$ cat src/rtl/storage_sequencer_pkg.sv
// Shared constants and state encoding for the per-event storage sequencer.
package storage_sequencer_pkg;

    localparam int DEF_SSIDBITS      = 12;
    localparam int DEF_MAXHITS       = 256;
    localparam int DEF_CLEAR_TIMEOUT = 1024;

    typedef enum logic [2:0] {
        S_CLEAR      = 3'd0,
        S_WAIT_CLEAR = 3'd1,
        S_WRITE      = 3'd2,
        S_READ       = 3'd3,
        S_WAIT_READ  = 3'd4
    } seq_state_e;

endpackage

$ cat src/rtl/storage_sequencer_timeout.sv
// Loadable up-counter with a terminal-count flag; watchdog for the clear phase.
module seq_timeout_counter #(
    parameter int WIDTH    = 10,
    parameter int TERMINAL = 1023
) (
    input  logic clock,
    input  logic reset,
    input  logic load,
    input  logic enable,
    output logic terminal
);

    logic [WIDTH-1:0] count_q, count_d;

    always_comb begin
        count_d = count_q;
        if (load) begin
            count_d = '0;
        end else if (enable) begin
            count_d = count_q + WIDTH'(1);
        end
    end

    always_ff @(posedge clock) begin
        if (reset) begin
            count_q <= '0;
        end else begin
            count_q <= count_d;
        end
    end

    assign terminal = (count_q == WIDTH'(TERMINAL));

endmodule

$ cat src/rtl/storage_sequencer.sv
// Event sequencer for the SSID block-memory storage: clear, write hits, read,
// then start over. Acts as the storage's address source in the event flow.
module storage_sequencer
    import storage_sequencer_pkg::*;
#(
    parameter int SSIDBITS      = DEF_SSIDBITS,
    parameter int MAXHITS       = DEF_MAXHITS,
    parameter int CLEAR_TIMEOUT = DEF_CLEAR_TIMEOUT,
    parameter int HITCNTBITS    = $clog2(MAXHITS + 1)
) (
    input  logic                  clock,
    input  logic                  reset,
    input  logic                  hitValid,
    input  logic [SSIDBITS-1:0]   hitSSID,
    output logic                  hitReady,
    input  logic                  endEvent,
    input  logic                  storageReady,
    input  logic                  readReady,
    output logic                  clearMemory,
    output logic                  readMemory,
    output logic                  newAddress,
    output logic [SSIDBITS-1:0]   SSID,
    output logic [HITCNTBITS-1:0] hitCount,
    output logic                  overflow,
    output logic                  timeoutError,
    output logic                  eventDone,
    output logic                  busy
);

    localparam int TOBITS = $clog2(CLEAR_TIMEOUT + 1);
    localparam logic [HITCNTBITS-1:0] MAX_CNT = HITCNTBITS'(MAXHITS);

    seq_state_e            state_q, state_d;
    logic                  clear_memory_q, clear_memory_d;
    logic                  read_memory_q, read_memory_d;
    logic                  new_address_q, new_address_d;
    logic [SSIDBITS-1:0]   ssid_q, ssid_d;
    logic [HITCNTBITS-1:0] hit_count_q, hit_count_d;
    logic                  overflow_q, overflow_d;
    logic                  timeout_error_q, timeout_error_d;
    logic                  event_done_q, event_done_d;
    logic                  busy_q, busy_d;
    logic                  to_load, to_enable, to_terminal;

    seq_timeout_counter #(
        .WIDTH    (TOBITS),
        .TERMINAL (CLEAR_TIMEOUT - 1)
    ) u_timeout (
        .clock    (clock),
        .reset    (reset),
        .load     (to_load),
        .enable   (to_enable),
        .terminal (to_terminal)
    );

    assign hitReady = (state_q == S_WRITE) && storageReady && (hit_count_q < MAX_CNT);

    always_comb begin
        state_d         = state_q;
        clear_memory_d  = 1'b0;
        read_memory_d   = 1'b0;
        new_address_d   = 1'b0;
        ssid_d          = ssid_q;
        hit_count_d     = hit_count_q;
        overflow_d      = overflow_q;
        timeout_error_d = timeout_error_q;
        event_done_d    = 1'b0;
        to_load         = 1'b1;
        to_enable       = 1'b0;

        case (state_q)
            S_CLEAR: begin
                clear_memory_d = 1'b1;
                hit_count_d    = '0;
                overflow_d     = 1'b0;
                state_d        = S_WAIT_CLEAR;
            end
            S_WAIT_CLEAR: begin
                to_enable = 1'b1;
                to_load   = storageReady || to_terminal;
                if (storageReady) begin
                    state_d = S_WRITE;
                end else if (to_terminal) begin
                    timeout_error_d = 1'b1;
                    state_d         = S_CLEAR;
                end
            end
            S_WRITE: begin
                if (hitValid && hitReady) begin
                    new_address_d = 1'b1;
                    ssid_d        = hitSSID;
                    hit_count_d   = hit_count_q + HITCNTBITS'(1);
                end
                if (hitValid && (hit_count_q == MAX_CNT)) begin
                    overflow_d = 1'b1;
                end
                if (endEvent) begin
                    state_d = S_READ;
                end
            end
            S_READ: begin
                // A write accepted alongside endEvent is already on newAddress
                // this cycle, so a read registered now always lands after it.
                read_memory_d = 1'b1;
                state_d       = S_WAIT_READ;
            end
            S_WAIT_READ: begin
                if (readReady) begin
                    event_done_d = 1'b1;
                    state_d      = S_CLEAR;
                end
            end
            default: state_d = S_CLEAR;
        endcase

        busy_d = (state_d != S_WRITE);
    end

    always_ff @(posedge clock) begin
        if (reset) begin
            state_q         <= S_CLEAR;
            clear_memory_q  <= 1'b0;
            read_memory_q   <= 1'b0;
            new_address_q   <= 1'b0;
            ssid_q          <= '0;
            hit_count_q     <= '0;
            overflow_q      <= 1'b0;
            timeout_error_q <= 1'b0;
            event_done_q    <= 1'b0;
            busy_q          <= 1'b0;
        end else begin
            state_q         <= state_d;
            clear_memory_q  <= clear_memory_d;
            read_memory_q   <= read_memory_d;
            new_address_q   <= new_address_d;
            ssid_q          <= ssid_d;
            hit_count_q     <= hit_count_d;
            overflow_q      <= overflow_d;
            timeout_error_q <= timeout_error_d;
            event_done_q    <= event_done_d;
            busy_q          <= busy_d;
        end
    end

    assign clearMemory  = clear_memory_q;
    assign readMemory   = read_memory_q;
    assign newAddress   = new_address_q;
    assign SSID         = ssid_q;
    assign hitCount     = hit_count_q;
    assign overflow     = overflow_q;
    assign timeoutError = timeout_error_q;
    assign eventDone    = event_done_q;
    assign busy         = busy_q;

endmodule

$ cat config.mk
export PLATFORM = asap7
export DESIGN_NAME = storage_sequencer
export DESIGN_NICKNAME = d
export VERILOG_FILES = /design/src/rtl/storage_sequencer_pkg.sv /design/src/rtl/storage_sequencer_timeout.sv /design/src/rtl/storage_sequencer.sv
export SDC_FILE = /design/constraint.sdc
export NUM_CORES = 1
export LEC_CHECK = 0
export BUFFER_PORTS_ARGS = -buffer_cell BUFx2_ASAP7_75t_R
export CORE_UTILIZATION = 30
export CORNER = BC
export DETAILED_ROUTE_END_ITERATION = 10
export PLACE_DENSITY_LB_ADDON = 0.2
export SLEW_MARGIN = 20
export SYNTH_ARGS = -nofsm -noshare
export SYNTH_HDL_FRONTEND = slang
export SYNTH_HIERARCHICAL = 1
export SYNTH_MINIMUM_KEEP_SIZE = 0
export SYNTH_SLANG_ARGS = --single-unit
export TNS_END_PERCENT = 5
$ cat constraint.sdc
# times in ps, capacitances in fF
create_clock -name clock -period 289 [get_ports clock]
set_clock_uncertainty 20 [all_clocks]
set_input_delay 57.8 -clock clock [delete_from_list [all_inputs] [get_ports clock]]
set_output_delay 57.8 -clock clock [all_outputs]
set_load 2 [all_outputs]
==> impl_metrics.sql, run 1 <==
INSERT INTO impl_metrics (metric_group, metric, value, unit) VALUES
('clocking', 'clock-sinks', '42', ''),
('synthesis', 'ys_types', '35', ''),
('sta', 'final.hold.worst_slack', '11.2', 'ps'),
('clocking', 'cts_hold_buf', '0', ''),
('global_route', 'first_global_vias', '1869', ''),
('min_path', 'min_delay_worst_endpoint', 'eventDone', ''),
('power', 'p_sw_frac', '0.270', ''),
('sta', 'report.final.setup_viol', '0', ''),
('sta', 'max-slew-margin-rel', '0.697', ''),
('worst_setup_path', 'required', '211', 'ps'),
('synthesis', 'netlist.area_leader.share', '0.437', ''),
('finish', 'final_cell_area', '33.1', 'um2'),
('power', 'leakagePower', '21.3', 'nW'),
('finish', 'final_core_utilization', '0.364', ''),
('floorplan', 'row_count', '35', ''),
('detailed_routing', 'routed-via-count', '1909', ''),
('place', 'placedCellCount', '321', ''),
('global_route', 'grt_pass1_wl', '856', 'um'),
('place', 'place_hpwl', '381', 'um'),
('status', 'outcome', 'completed', ''),
('clocking', 'postCtsSetupBuffers', '0', ''),
('synthesis', 'postSynthRegisterBits', '42', ''),
('place', 'finalWeightedCongestion', '0.506', ''),
('sta', 'setup_total_negative_slack', '0', 'ps'),
('power', 'p_int', '0.277', 'mW'),
('power', 'power', '0.380', 'mW'),
('floorplan', 'initial_utilization', '0.308', ''),
('global_route', 'global_route.overflow_total', '0', ''),
('synthesis', 'synth.net_count', '232', ''),
('worst_setup_path', 'timing.rr.start', 'state_q[1]', ''),
('finish', 'drive_above_1_share', '0.463', ''),
('synthesis', 'syn-cell-area', '28.0', 'um2'),
('floorplan', 'die_h', '11.7', 'um'),
('clocking', 'later_pin_clock_latency_in_the_skew_report', '41', 'ps'),
('min_path', 'min-delay-start', 'readReady', ''),
('worst_setup_path', 'worst_ep_arrival_time', '180', 'ps'),
('power', 'vdd_drop_max', '2.17', 'mV'),
('clocking', 'ctsHtreeMaxLevel', '2', ''),
('finish', 'filler_cell_count', '471', ''),
('worst_setup_path', 'critical-path-slowest-cell', 'DFFHQNx1', ''),
('clocking', 'tritoncts', 'built', ''),
('floorplan', 'num_ports', '47', ''),
('detailed_routing', 'wl_per_cell', '1.59', 'um'),
('flow_run', 'number_of_max_capacitance_violations_reported', '0', ''),
('sta', 'transition_time_at_the_pin_with_the_least_slew_margin', '96.9', 'ps'),
('detailed_routing', 'route.detailed.vias_per_inst', '5.80', ''),
('global_route', 'global_route.usage.total', '0.0485', ''),
('clocking', 'numCtsBuffers', '5', ''),
('floorplan', 'horizontal_die_dimension', '11.7', 'um'),
('worst_setup_path', 'cp_max_fo', '6', ''),
('place', 'preCtsSetupSlack', '55.4', 'ps'),
('worst_setup_path', 'critPathLaunchType', 'flop', ''),
('floorplan', 'placeableCoreArea', '90.8', 'um2'),
('power', 'seq_power_share', '0.590', ''),
('worst_setup_path', 'crit_family', 'simple AND/OR/NAND/NOR gates', ''),
('worst_setup_path', 'worst-setup-path-type', 'reg -> out', ''),
('worst_setup_path', 'worst_setup_path_end_kind', 'output port', ''),
('worst_setup_path', 'crit_top_cell', 'AND2x2', ''),
('power', 'combinational_power_share', '0.115', ''),
('sta', 'finalWorstPathRequiredPeriod', '258', 'ps'),
('finish', 'layout.cells.most_common_list', 'BUFx2, DFFHQNx1, INVx1', ''),
('sta', 'timing.final.max_slew_violations', '0', ''),
('sta', 'rsz0062_at_grt', 'false', ''),
('sta', 'post-route-worst-setup-slack', '31.2', 'ps'),
('worst_setup_path', 'r2r_slack', '54', 'ps'),
('synthesis', 'synth_largest_area_cell', 'DFFHQNx1', ''),
('min_path', 'hp-class', 'in -> reg', ''),
('worst_setup_path', 'cpPeakStageDelay', '43', 'ps'),
('global_route', 'maximum_number_of_pins_on_one_net_before_global_route_repair', '22', ''),
('synthesis', 'synth_warnings', '33', ''),
('synthesis', 'synthesis.area_per_instance', '0.131', 'um2');
[logic make-up (layout without fill, tap and decap cells)]
| kind of cell | after synthesis | in the layout | share of synthesized area |
|---|---|---|---|
| buffers and inverters | 50 | 95 | 0.104 |
| DFF | 42 | 42 | 0.437 |
| and+or+nand+nor | 76 | 76 | 0.260 |
| AOI/OAI and AO/OA | 41 | 41 | 0.170 |
| xor gates and xnor gates | 5 | 5 | 0.0286 |
[power groups by stage]
| stage | combinational, mW | sequential (mW) | clock, mW |
|---|---|---|---|
| 2_1_floorplan | 0.0361 | 0.232 | 0 |
| 3_3_place_gp | 0.0439 | 0.233 | 0 |
| 3_5_place_dp | 0.0440 | 0.233 | 0 |
| 4_1_cts | 0.0441 | 0.224 | 0.115 |
| 5_1_grt | 0.0462 | 0.225 | 0.121 |
| 6_report | 0.0436 | 0.224 | 0.112 |
[metal layers]
layer	global-route usage	vias to the layer above	wire length, um
M5	0.0214	0	24
M4	0.0210	25	36
M2	0.113	1012	238
M7	0	-	0
M3	0.0840	72	223
M6	0	0	0
M1	-	800	-
[cell type report]
class	count	area, um2	area share
sequential	42	12.2	0.370
multi-input combinational	122	12.9	0.389
tap	70	2.04	0.0617
inverter	38	1.69	0.0511
clock inverter	2	0.146	0.00441
clock buffer	6	0.481	0.0145
timing repair buffer	49	3.62	0.109
[Yosys cell counts (all sizes together)]
| master | n |
|---|---|
| AND2 | 10 |
| AND3 | 15 |
| AND4 | 2 |
| AND5 | 2 |
| AO21 | 5 |
| AO31 | 1 |
| AO32 | 2 |
| AO33 | 1 |
| AOI21 | 4 |
| AOI211 | 1 |
| BUF | 12 |
| DFFHQN | 42 |
| INV | 38 |
| NAND2 | 3 |
| NAND3 | 1 |
| NOR2 | 7 |
| NOR3 | 1 |
| OA21 | 6 |
| OA211 | 15 |
| OAI21 | 6 |
| OR2 | 15 |
| OR3 | 12 |
| OR4 | 7 |
| OR5 | 1 |
| XNOR2 | 1 |
| XOR2 | 4 |
[state kept, by name, indices dropped and copies added, names as in the netlist]
| name | count |
|---|---|
| hitCount | 9 |
| state_q | 3 |
| timeoutError | 1 |
| readMemory | 1 |
| newAddress | 1 |
| SSID | 12 |
| overflow | 1 |
| busy | 1 |
| u_timeout/count_q | 11 |
| clearMemory | 1 |
| eventDone | 1 |
[how the worst max path moves through the flow]
stage               startpoint                    to  slack [ps]
finish              state_q[2]              hitReady          31
detailed placement  state_q[1]  u_timeout/count_q[2]          55
CTS                 state_q[2]              hitReady          30
floorplan           state_q[1]  u_timeout/count_q[2]          55
global placement    state_q[1]  u_timeout/count_q[2]          57
global route        state_q[0]              hitReady          23
Note: power is estimated with default switching activity, not from simulation.
==> run 2, diff against run 1 <==
--- a/config.mk
+++ b/config.mk
@@ -9,7 +9,9 @@
 export CORE_UTILIZATION = 30
 export CORNER = BC
 export DETAILED_ROUTE_END_ITERATION = 10
+export GPL_TIMING_DRIVEN = 0
 export PLACE_DENSITY_LB_ADDON = 0.2
+export REMOVE_ABC_BUFFERS = 1
 export SLEW_MARGIN = 20
 export SYNTH_ARGS = -nofsm -noshare
 export SYNTH_HDL_FRONTEND = slang
==> run 2 against run 1 <==
Fmax decreased by 1.7%; highest routed layer unchanged; clock power increased by 17%; critical path type unchanged; non-clock buffer count decreased by 3; critical endpoint unchanged.
==> impl_metrics.sql, run 2 (same netlist as run 1, synthesis figures left out) <==
INSERT INTO impl_metrics (metric_group, metric, value, unit) VALUES
('sta', 'transition_time_at_the_pin_with_the_least_slew_margin', '96.4', 'ps'),
('detailed_routing', 'route.detailed.vias_per_inst', '5.83', ''),
('detailed_routing', 'route.final.wire_length', '510', 'um'),
('sta', 'post-route-worst-setup-slack', '26.7', 'ps'),
('power', 'vdd_drop_max', '2.82', 'mV'),
('worst_setup_path', 'reg2reg_to', 'u_timeout/count_q[2]', ''),
('flow_run', 'number_of_max_capacitance_violations_reported', '0', ''),
('detailed_routing', 'route.detailed.drc', '0', ''),
('global_route', 'global_route.overflow_total', '0', ''),
('floorplan', 'row_count', '35', ''),
('finish', 'insertedDiodeCount', '0', ''),
('power', 'power-per-cell-area', '12000', 'nW/um2'),
('place', 'dpl_cell_area', '32.2', 'um2'),
('min_path', 'worstHoldPathCells', '2', ''),
('worst_setup_path', 'cp_max_fo', '8', ''),
('place', 'preCtsSetupSlack', '28.9', 'ps'),
('finish', 'drive_above_1_share', '0.457', ''),
('worst_setup_path', 'r2r_slack', '31', 'ps'),
('global_route', 'grt_pass1_wl', '812', 'um'),
('clocking', 'clock-sinks', '42', ''),
('clocking', 'path_clk_slew', '28', 'ps'),
('min_path', 'min_delay_worst_endpoint', 'timeoutError', ''),
('finish', 'mostFrequentLayoutCell', 'BUFx2', ''),
('floorplan', 'dieArea', '136', 'um2'),
('clocking', 'cts_hold_buf', '0', ''),
('global_route', 'global_route.usage.total', '0.0467', ''),
('floorplan', 'initial_utilization', '0.308', ''),
('worst_setup_path', 'reg2regPathDepth', '7', ''),
('power', 'leakagePower', '21.2', 'nW'),
('sta', 'finalWorstPathRequiredPeriod', '262', 'ps'),
('worst_setup_path', 'worst-setup-path-type', 'reg -> out', ''),
('place', 'port_buffers', '46', ''),
('global_route', 'maximum_number_of_pins_on_one_net_before_global_route_repair', '22', ''),
('place', 'place_hpwl', '375', 'um'),
('finish', 'final_cell_area', '33.0', 'um2'),
('sta', 'rsz0062_at_grt', 'false', ''),
('finish', 'area_delta_synth_final', '17.8', '%'),
('floorplan', 'num_ports', '47', ''),
('worst_setup_path', 'worst_setup_path_end_kind', 'output port', ''),
('place', 'finalWeightedCongestion', '0.497', ''),
('worst_setup_path', 'timing.rr.start', 'state_q[1]', ''),
('power', 'power', '0.397', 'mW'),
('sta', 'timing.final.max_slew_violations', '0', ''),
('clocking', 'cts-root-to-sink-buffers', '2', ''),
('sta', 'finalCritPeriodShare', '0.908', ''),
('worst_setup_path', 'required', '211', 'ps'),
('clocking', 'tritoncts', 'built', ''),
('detailed_routing', 'wl_per_cell', '1.56', 'um'),
('worst_setup_path', 'path_cells', 'AND2x2 -> AND2x2 -> AND3x1 -> BUFx2', ''),
('detailed_routing', 'first_iter_violations', '18', ''),
('finish', 'nNetsFinal', '273', ''),
('clocking', 'postCtsSetupBuffers', '0', ''),
('clocking', 'post_cts_repair_resize_count', '0', ''),
('sta', 'max_freq', '3810', 'MHz'),
('detailed_routing', 'number_of_routed_nets_with_antenna_violations', '0', ''),
('detailed_routing', 'drt_first_pass_iters', '3', ''),
('min_path', 'min-delay-start', 'reset', ''),
('finish', 'final_core_utilization', '0.363', ''),
('floorplan', 'horizontal_die_dimension', '11.7', 'um'),
('worst_setup_path', 'critPathLaunchType', 'flop', ''),
('worst_setup_path', 'cpPeakStageDelay', '62', 'ps'),
('worst_setup_path', 'critPathBufInv', '1', ''),
('clocking', 'root_buffer', 'BUFx2', ''),
('floorplan', 'placeableCoreArea', '90.8', 'um2'),
('clocking', 'numCtsBuffers', '5', ''),
('sta', 'final.hold.worst_slack', '12.9', 'ps'),
('worst_setup_path', 'critical-path-slowest-cell', 'DFFHQNx1', ''),
('status', 'outcome', 'completed', ''),
('place', 'placedCellCount', '318', ''),
('worst_setup_path', 'crit_top_cell', 'AND2x2', ''),
('sta', 'max-slew-margin-rel', '0.699', ''),
('finish', 'finalNonFillerCells', '326', ''),
('finish', 'layout.cells.most_common_list', 'BUFx2, DFFHQNx1, INVx1', ''),
('sta', 'report.final.setup_viol', '0', ''),
('finish', 'filler_cell_count', '475', ''),
('sta', 'hold_viol', '0', ''),
('sta', 'setup_total_negative_slack', '0', 'ps'),
('clocking', 'ctsHtreeMaxLevel', '2', ''),
('min_path', 'hp-class', 'in -> reg', ''),
('clocking', 'later_pin_clock_latency_in_the_skew_report', '40', 'ps'),
('finish', 'largest_register_ffs', '12', ''),
('global_route', 'first_global_vias', '1792', ''),
('worst_setup_path', 'crit_family', 'simple AND/OR/NAND/NOR gates', ''),
('worst_setup_path', 'worst_ep_arrival_time', '185', 'ps'),
('floorplan', 'die_h', '11.7', 'um'),
('detailed_routing', 'routed-via-count', '1900', '');
[run 2: cell types whose count changed in the layout (fill, tap and decap cells not counted), sizes merged]
cell	before	now
INV	40	38
BUF	55	54
[run 2: how the worst max path moves through the flow]
stage | startpoint | to | slack, ps | cells past startpoint
2_1_floorplan | state_q[1] | u_timeout/count_q[2] | 46 | 7
3_3_place_gp | state_q[1] | u_timeout/count_q[2] | 29 | 7
3_5_place_dp | state_q[1] | u_timeout/count_q[2] | 29 | 7
4_1_cts | state_q[0] | hitReady | 25 | 4
5_1_grt | state_q[0] | hitReady | 21 | 4
6_report | state_q[0] | hitReady | 27 | 4
[run 2: layer usage]
metal,up-vias,GRT usage,wire length [um]
M1,794,-,-
M2,1004,0.107,231
M3,77,0.0831,215
M4,25,0.0216,41
M5,0,0.0184,21
M6,0,0,0
M7,-,0,0
[run 2: power by group]
group / internal, mW / switching, mW / total [mW]
registers: 0.222 / 0.00399 / 0.226
logic: 0.0177 / 0.0223 / 0.0400
clock network: 0.0595 / 0.0712 / 0.131
[run 2: final cells by class]
type	instances	area (um2)	area share
multi-input cells	122	12.9	0.390
clock buffers	8	0.787	0.0239
repair buffers	46	3.35	0.102
flip-flops and latches	42	12.2	0.371
inverters	38	1.69	0.0513
well taps	70	2.04	0.0619
==> run 3, diff against run 2 <==
--- a/config.mk
+++ b/config.mk
@@ -8,8 +8,11 @@
 export BUFFER_PORTS_ARGS = -buffer_cell BUFx2_ASAP7_75t_R
 export CORE_UTILIZATION = 30
 export CORNER = BC
+export CTS_BUF_LIST = BUFx8_ASAP7_75t_R
 export DETAILED_ROUTE_END_ITERATION = 10
 export GPL_TIMING_DRIVEN = 0
+export HOLD_SLACK_MARGIN = 6.0
+export MAX_ROUTING_LAYER = M5
 export PLACE_DENSITY_LB_ADDON = 0.2
 export REMOVE_ABC_BUFFERS = 1
 export SLEW_MARGIN = 20
==> run 3 against run 2 <==
Via count grew 1.3%; combinational power about the same; highest routed layer unchanged; setup slack improved by 6.2 ps.
==> impl_metrics.sql, run 3 (same netlist as run 1, synthesis figures left out) <==
INSERT INTO impl_metrics (metric_group, metric, value, unit) VALUES
('global_route', 'global_route.usage.total', '0.0607', ''),
('place', 'port_buffers', '46', ''),
('global_route', 'maximum_number_of_pins_on_one_net_before_global_route_repair', '22', ''),
('status', 'outcome', 'completed', ''),
('clocking', 'postCtsSetupBuffers', '0', ''),
('sta', 'finalCritPeriodShare', '0.886', ''),
('sta', 'hold_viol', '0', ''),
('global_route', 'global_route.overflow_total', '0', ''),
('sta', 'setup_total_negative_slack', '0', 'ps'),
('detailed_routing', 'top_signal_layer_used', 'M5', ''),
('place', 'placedCellCount', '318', ''),
('clocking', 'clock-sinks', '42', ''),
('clocking', 'ctsHtreeMaxLevel', '2', ''),
('floorplan', 'num_ports', '47', ''),
('worst_setup_path', 'timing.rr.start', 'state_q[1]', ''),
('power', 'power', '0.438', 'mW'),
('detailed_routing', 'number_of_routed_nets_with_antenna_violations', '0', ''),
('sta', 'transition_time_at_the_pin_with_the_least_slew_margin', '95.4', 'ps'),
('min_path', 'min-delay-start', 'timeoutError', ''),
('worst_setup_path', 'cp_max_fo', '8', ''),
('worst_setup_path', 'required', '211', 'ps'),
('sta', 'rsz0062_at_grt', 'false', ''),
('floorplan', 'placeableCoreArea', '90.8', 'um2'),
('detailed_routing', 'wl_m4', '41', 'um'),
('detailed_routing', 'route.final.wire_length', '510', 'um'),
('clocking', 'cts-root-to-sink-buffers', '2', ''),
('worst_setup_path', 'r2r_slack', '35', 'ps'),
('finish', 'largest_register_ffs', '12', ''),
('place', 'finalWeightedCongestion', '0.548', ''),
('worst_setup_path', 'worst-setup-path-type', 'reg -> out', ''),
('floorplan', 'die_h', '11.7', 'um'),
('place', 'place_hpwl', '375', 'um'),
('sta', 'finalWorstPathRequiredPeriod', '256', 'ps'),
('worst_setup_path', 'reg2reg_to', 'u_timeout/count_q[2]', ''),
('finish', 'layout.cells.most_common_list', 'BUFx2, DFFHQNx1, INVx1', ''),
('detailed_routing', 'wl_per_cell', '1.56', 'um'),
('clocking', 'cts_hold_buf', '0', ''),
('worst_setup_path', 'worst_setup_path_end_kind', 'output port', ''),
('clocking', 'later_pin_clock_latency_in_the_skew_report', '36', 'ps'),
('finish', 'filler_cell_count', '468', ''),
('min_path', 'hp-class', 'reg -> reg', ''),
('detailed_routing', 'route.detailed.drc', '0', ''),
('sta', 'max-slew-margin-rel', '0.702', ''),
('detailed_routing', 'wl_m3', '213', 'um'),
('min_path', 'worstHoldPathCells', '1', ''),
('detailed_routing', 'drt_first_pass_iters', '4', ''),
('finish', 'insertedDiodeCount', '0', ''),
('floorplan', 'horizontal_die_dimension', '11.7', 'um'),
('power', 'leakagePower', '21.5', 'nW'),
('finish', 'nNetsFinal', '273', ''),
('floorplan', 'initial_utilization', '0.308', ''),
('detailed_routing', 'routed-via-count', '1925', ''),
('min_path', 'min_delay_worst_endpoint', 'timeoutError', ''),
('clocking', 'path_clk_slew', '13', 'ps'),
('finish', 'drive_above_1_share', '0.453', ''),
('global_route', 'grt_pass1_wl', '816', 'um'),
('clocking', 'numCtsBuffers', '5', ''),
('worst_setup_path', 'reg2regPathDepth', '7', ''),
('clocking', 'root_buffer', 'BUFx8', ''),
('worst_setup_path', 'worst_ep_arrival_time', '178', 'ps'),
('worst_setup_path', 'cpPeakStageDelay', '59', 'ps'),
('worst_setup_path', 'crit_family', 'simple AND/OR/NAND/NOR gates', ''),
('worst_setup_path', 'crit_top_cell', 'AND2x2', ''),
('power', 'vdd_drop_max', '3.49', 'mV'),
('floorplan', 'row_count', '35', ''),
('detailed_routing', 'm2_length', '233', 'um'),
('finish', 'mostFrequentLayoutCell', 'BUFx2', ''),
('power', 'power-per-cell-area', '13100', 'nW/um2'),
('worst_setup_path', 'critical-path-slowest-cell', 'DFFHQNx1', ''),
('detailed_routing', 'route.detailed.vias_per_inst', '5.90', ''),
('floorplan', 'dieArea', '136', 'um2'),
('worst_setup_path', 'critPathBufInv', '1', ''),
('flow_run', 'number_of_max_capacitance_violations_reported', '0', ''),
('clocking', 'tritoncts', 'built', ''),
('global_route', 'first_global_vias', '1789', ''),
('clocking', 'post_cts_repair_resize_count', '0', ''),
('worst_setup_path', 'critPathLaunchType', 'flop', ''),
('finish', 'area_delta_synth_final', '19.1', '%'),
('finish', 'finalNonFillerCells', '326', ''),
('sta', 'max_freq', '3900', 'MHz'),
('sta', 'timing.final.max_slew_violations', '0', ''),
('worst_setup_path', 'path_cells', 'AND2x2 -> AND2x2 -> AND3x1 -> BUFx2', ''),
('sta', 'report.final.setup_viol', '0', ''),
('detailed_routing', 'first_iter_violations', '32', '');
==> run 3: cell types whose count changed in the layout (fill, tap and decap cells not counted), sizes merged <==
| cell | change |
|---|---|
| BUF | -2 |
| INV | +2 |
==> run 3: final cells by class <==
type                       count  area, um2  share of cell area
sequential                    42       12.2               0.367
inverter                      38       1.69              0.0507
tap                           70       2.04              0.0612
multi-input combinational    122       12.9               0.386
clock inverter                 2      0.102             0.00306
clock buffer                   6       1.05              0.0315
timing repair buffer          46       3.35               0.101
==> run 3: where the power goes <==
group	total, mW	switching, mW	internal (mW)
combinational	0.0400	0.0222	0.0177
sequential	0.228	0.00399	0.224
clock	0.170	0.0740	0.0958
total	0.438	0.100	0.338
==> run 3: routing by layer <==
metal,global-route usage,vias to the layer above
M7,-,-
M6,-,0
M5,0.0181,0
M4,0.0192,25
M3,0.0820,87
M2,0.110,1019
M1,-,794
==> run 3: worst max path at each step <==
stage	startpoint	endpoint	slack, ps	cells after the start
2_1_floorplan	state_q[1]	u_timeout/count_q[2]	46	7
3_3_place_gp	state_q[1]	u_timeout/count_q[2]	29	7
3_5_place_dp	state_q[1]	u_timeout/count_q[2]	29	7
4_1_cts	state_q[0]	hitReady	32	4
5_1_grt	state_q[1]	u_timeout/count_q[2]	25	7
6_report	state_q[0]	hitReady	33	4
==> run 3: metrics by stage <==
| stage | setup slack (ps) | util | cell area (um2) | hold slack [ps] |
|---|---|---|---|---|
| CTS | 31.7 | 0.367 | 33.3 | 17.0 |
| detailed placement | 28.9 | 0.354 | 32.2 | 16.7 |
| global route | 25.4 | 0.367 | 33.3 | 18.2 |
| global placement | 29.2 | 0.354 | 32.2 | 16.3 |
| finish | 32.9 | 0.367 | 33.3 | 17.0 |
| floorplan | 45.9 | - | 26.8 | 15.0 |
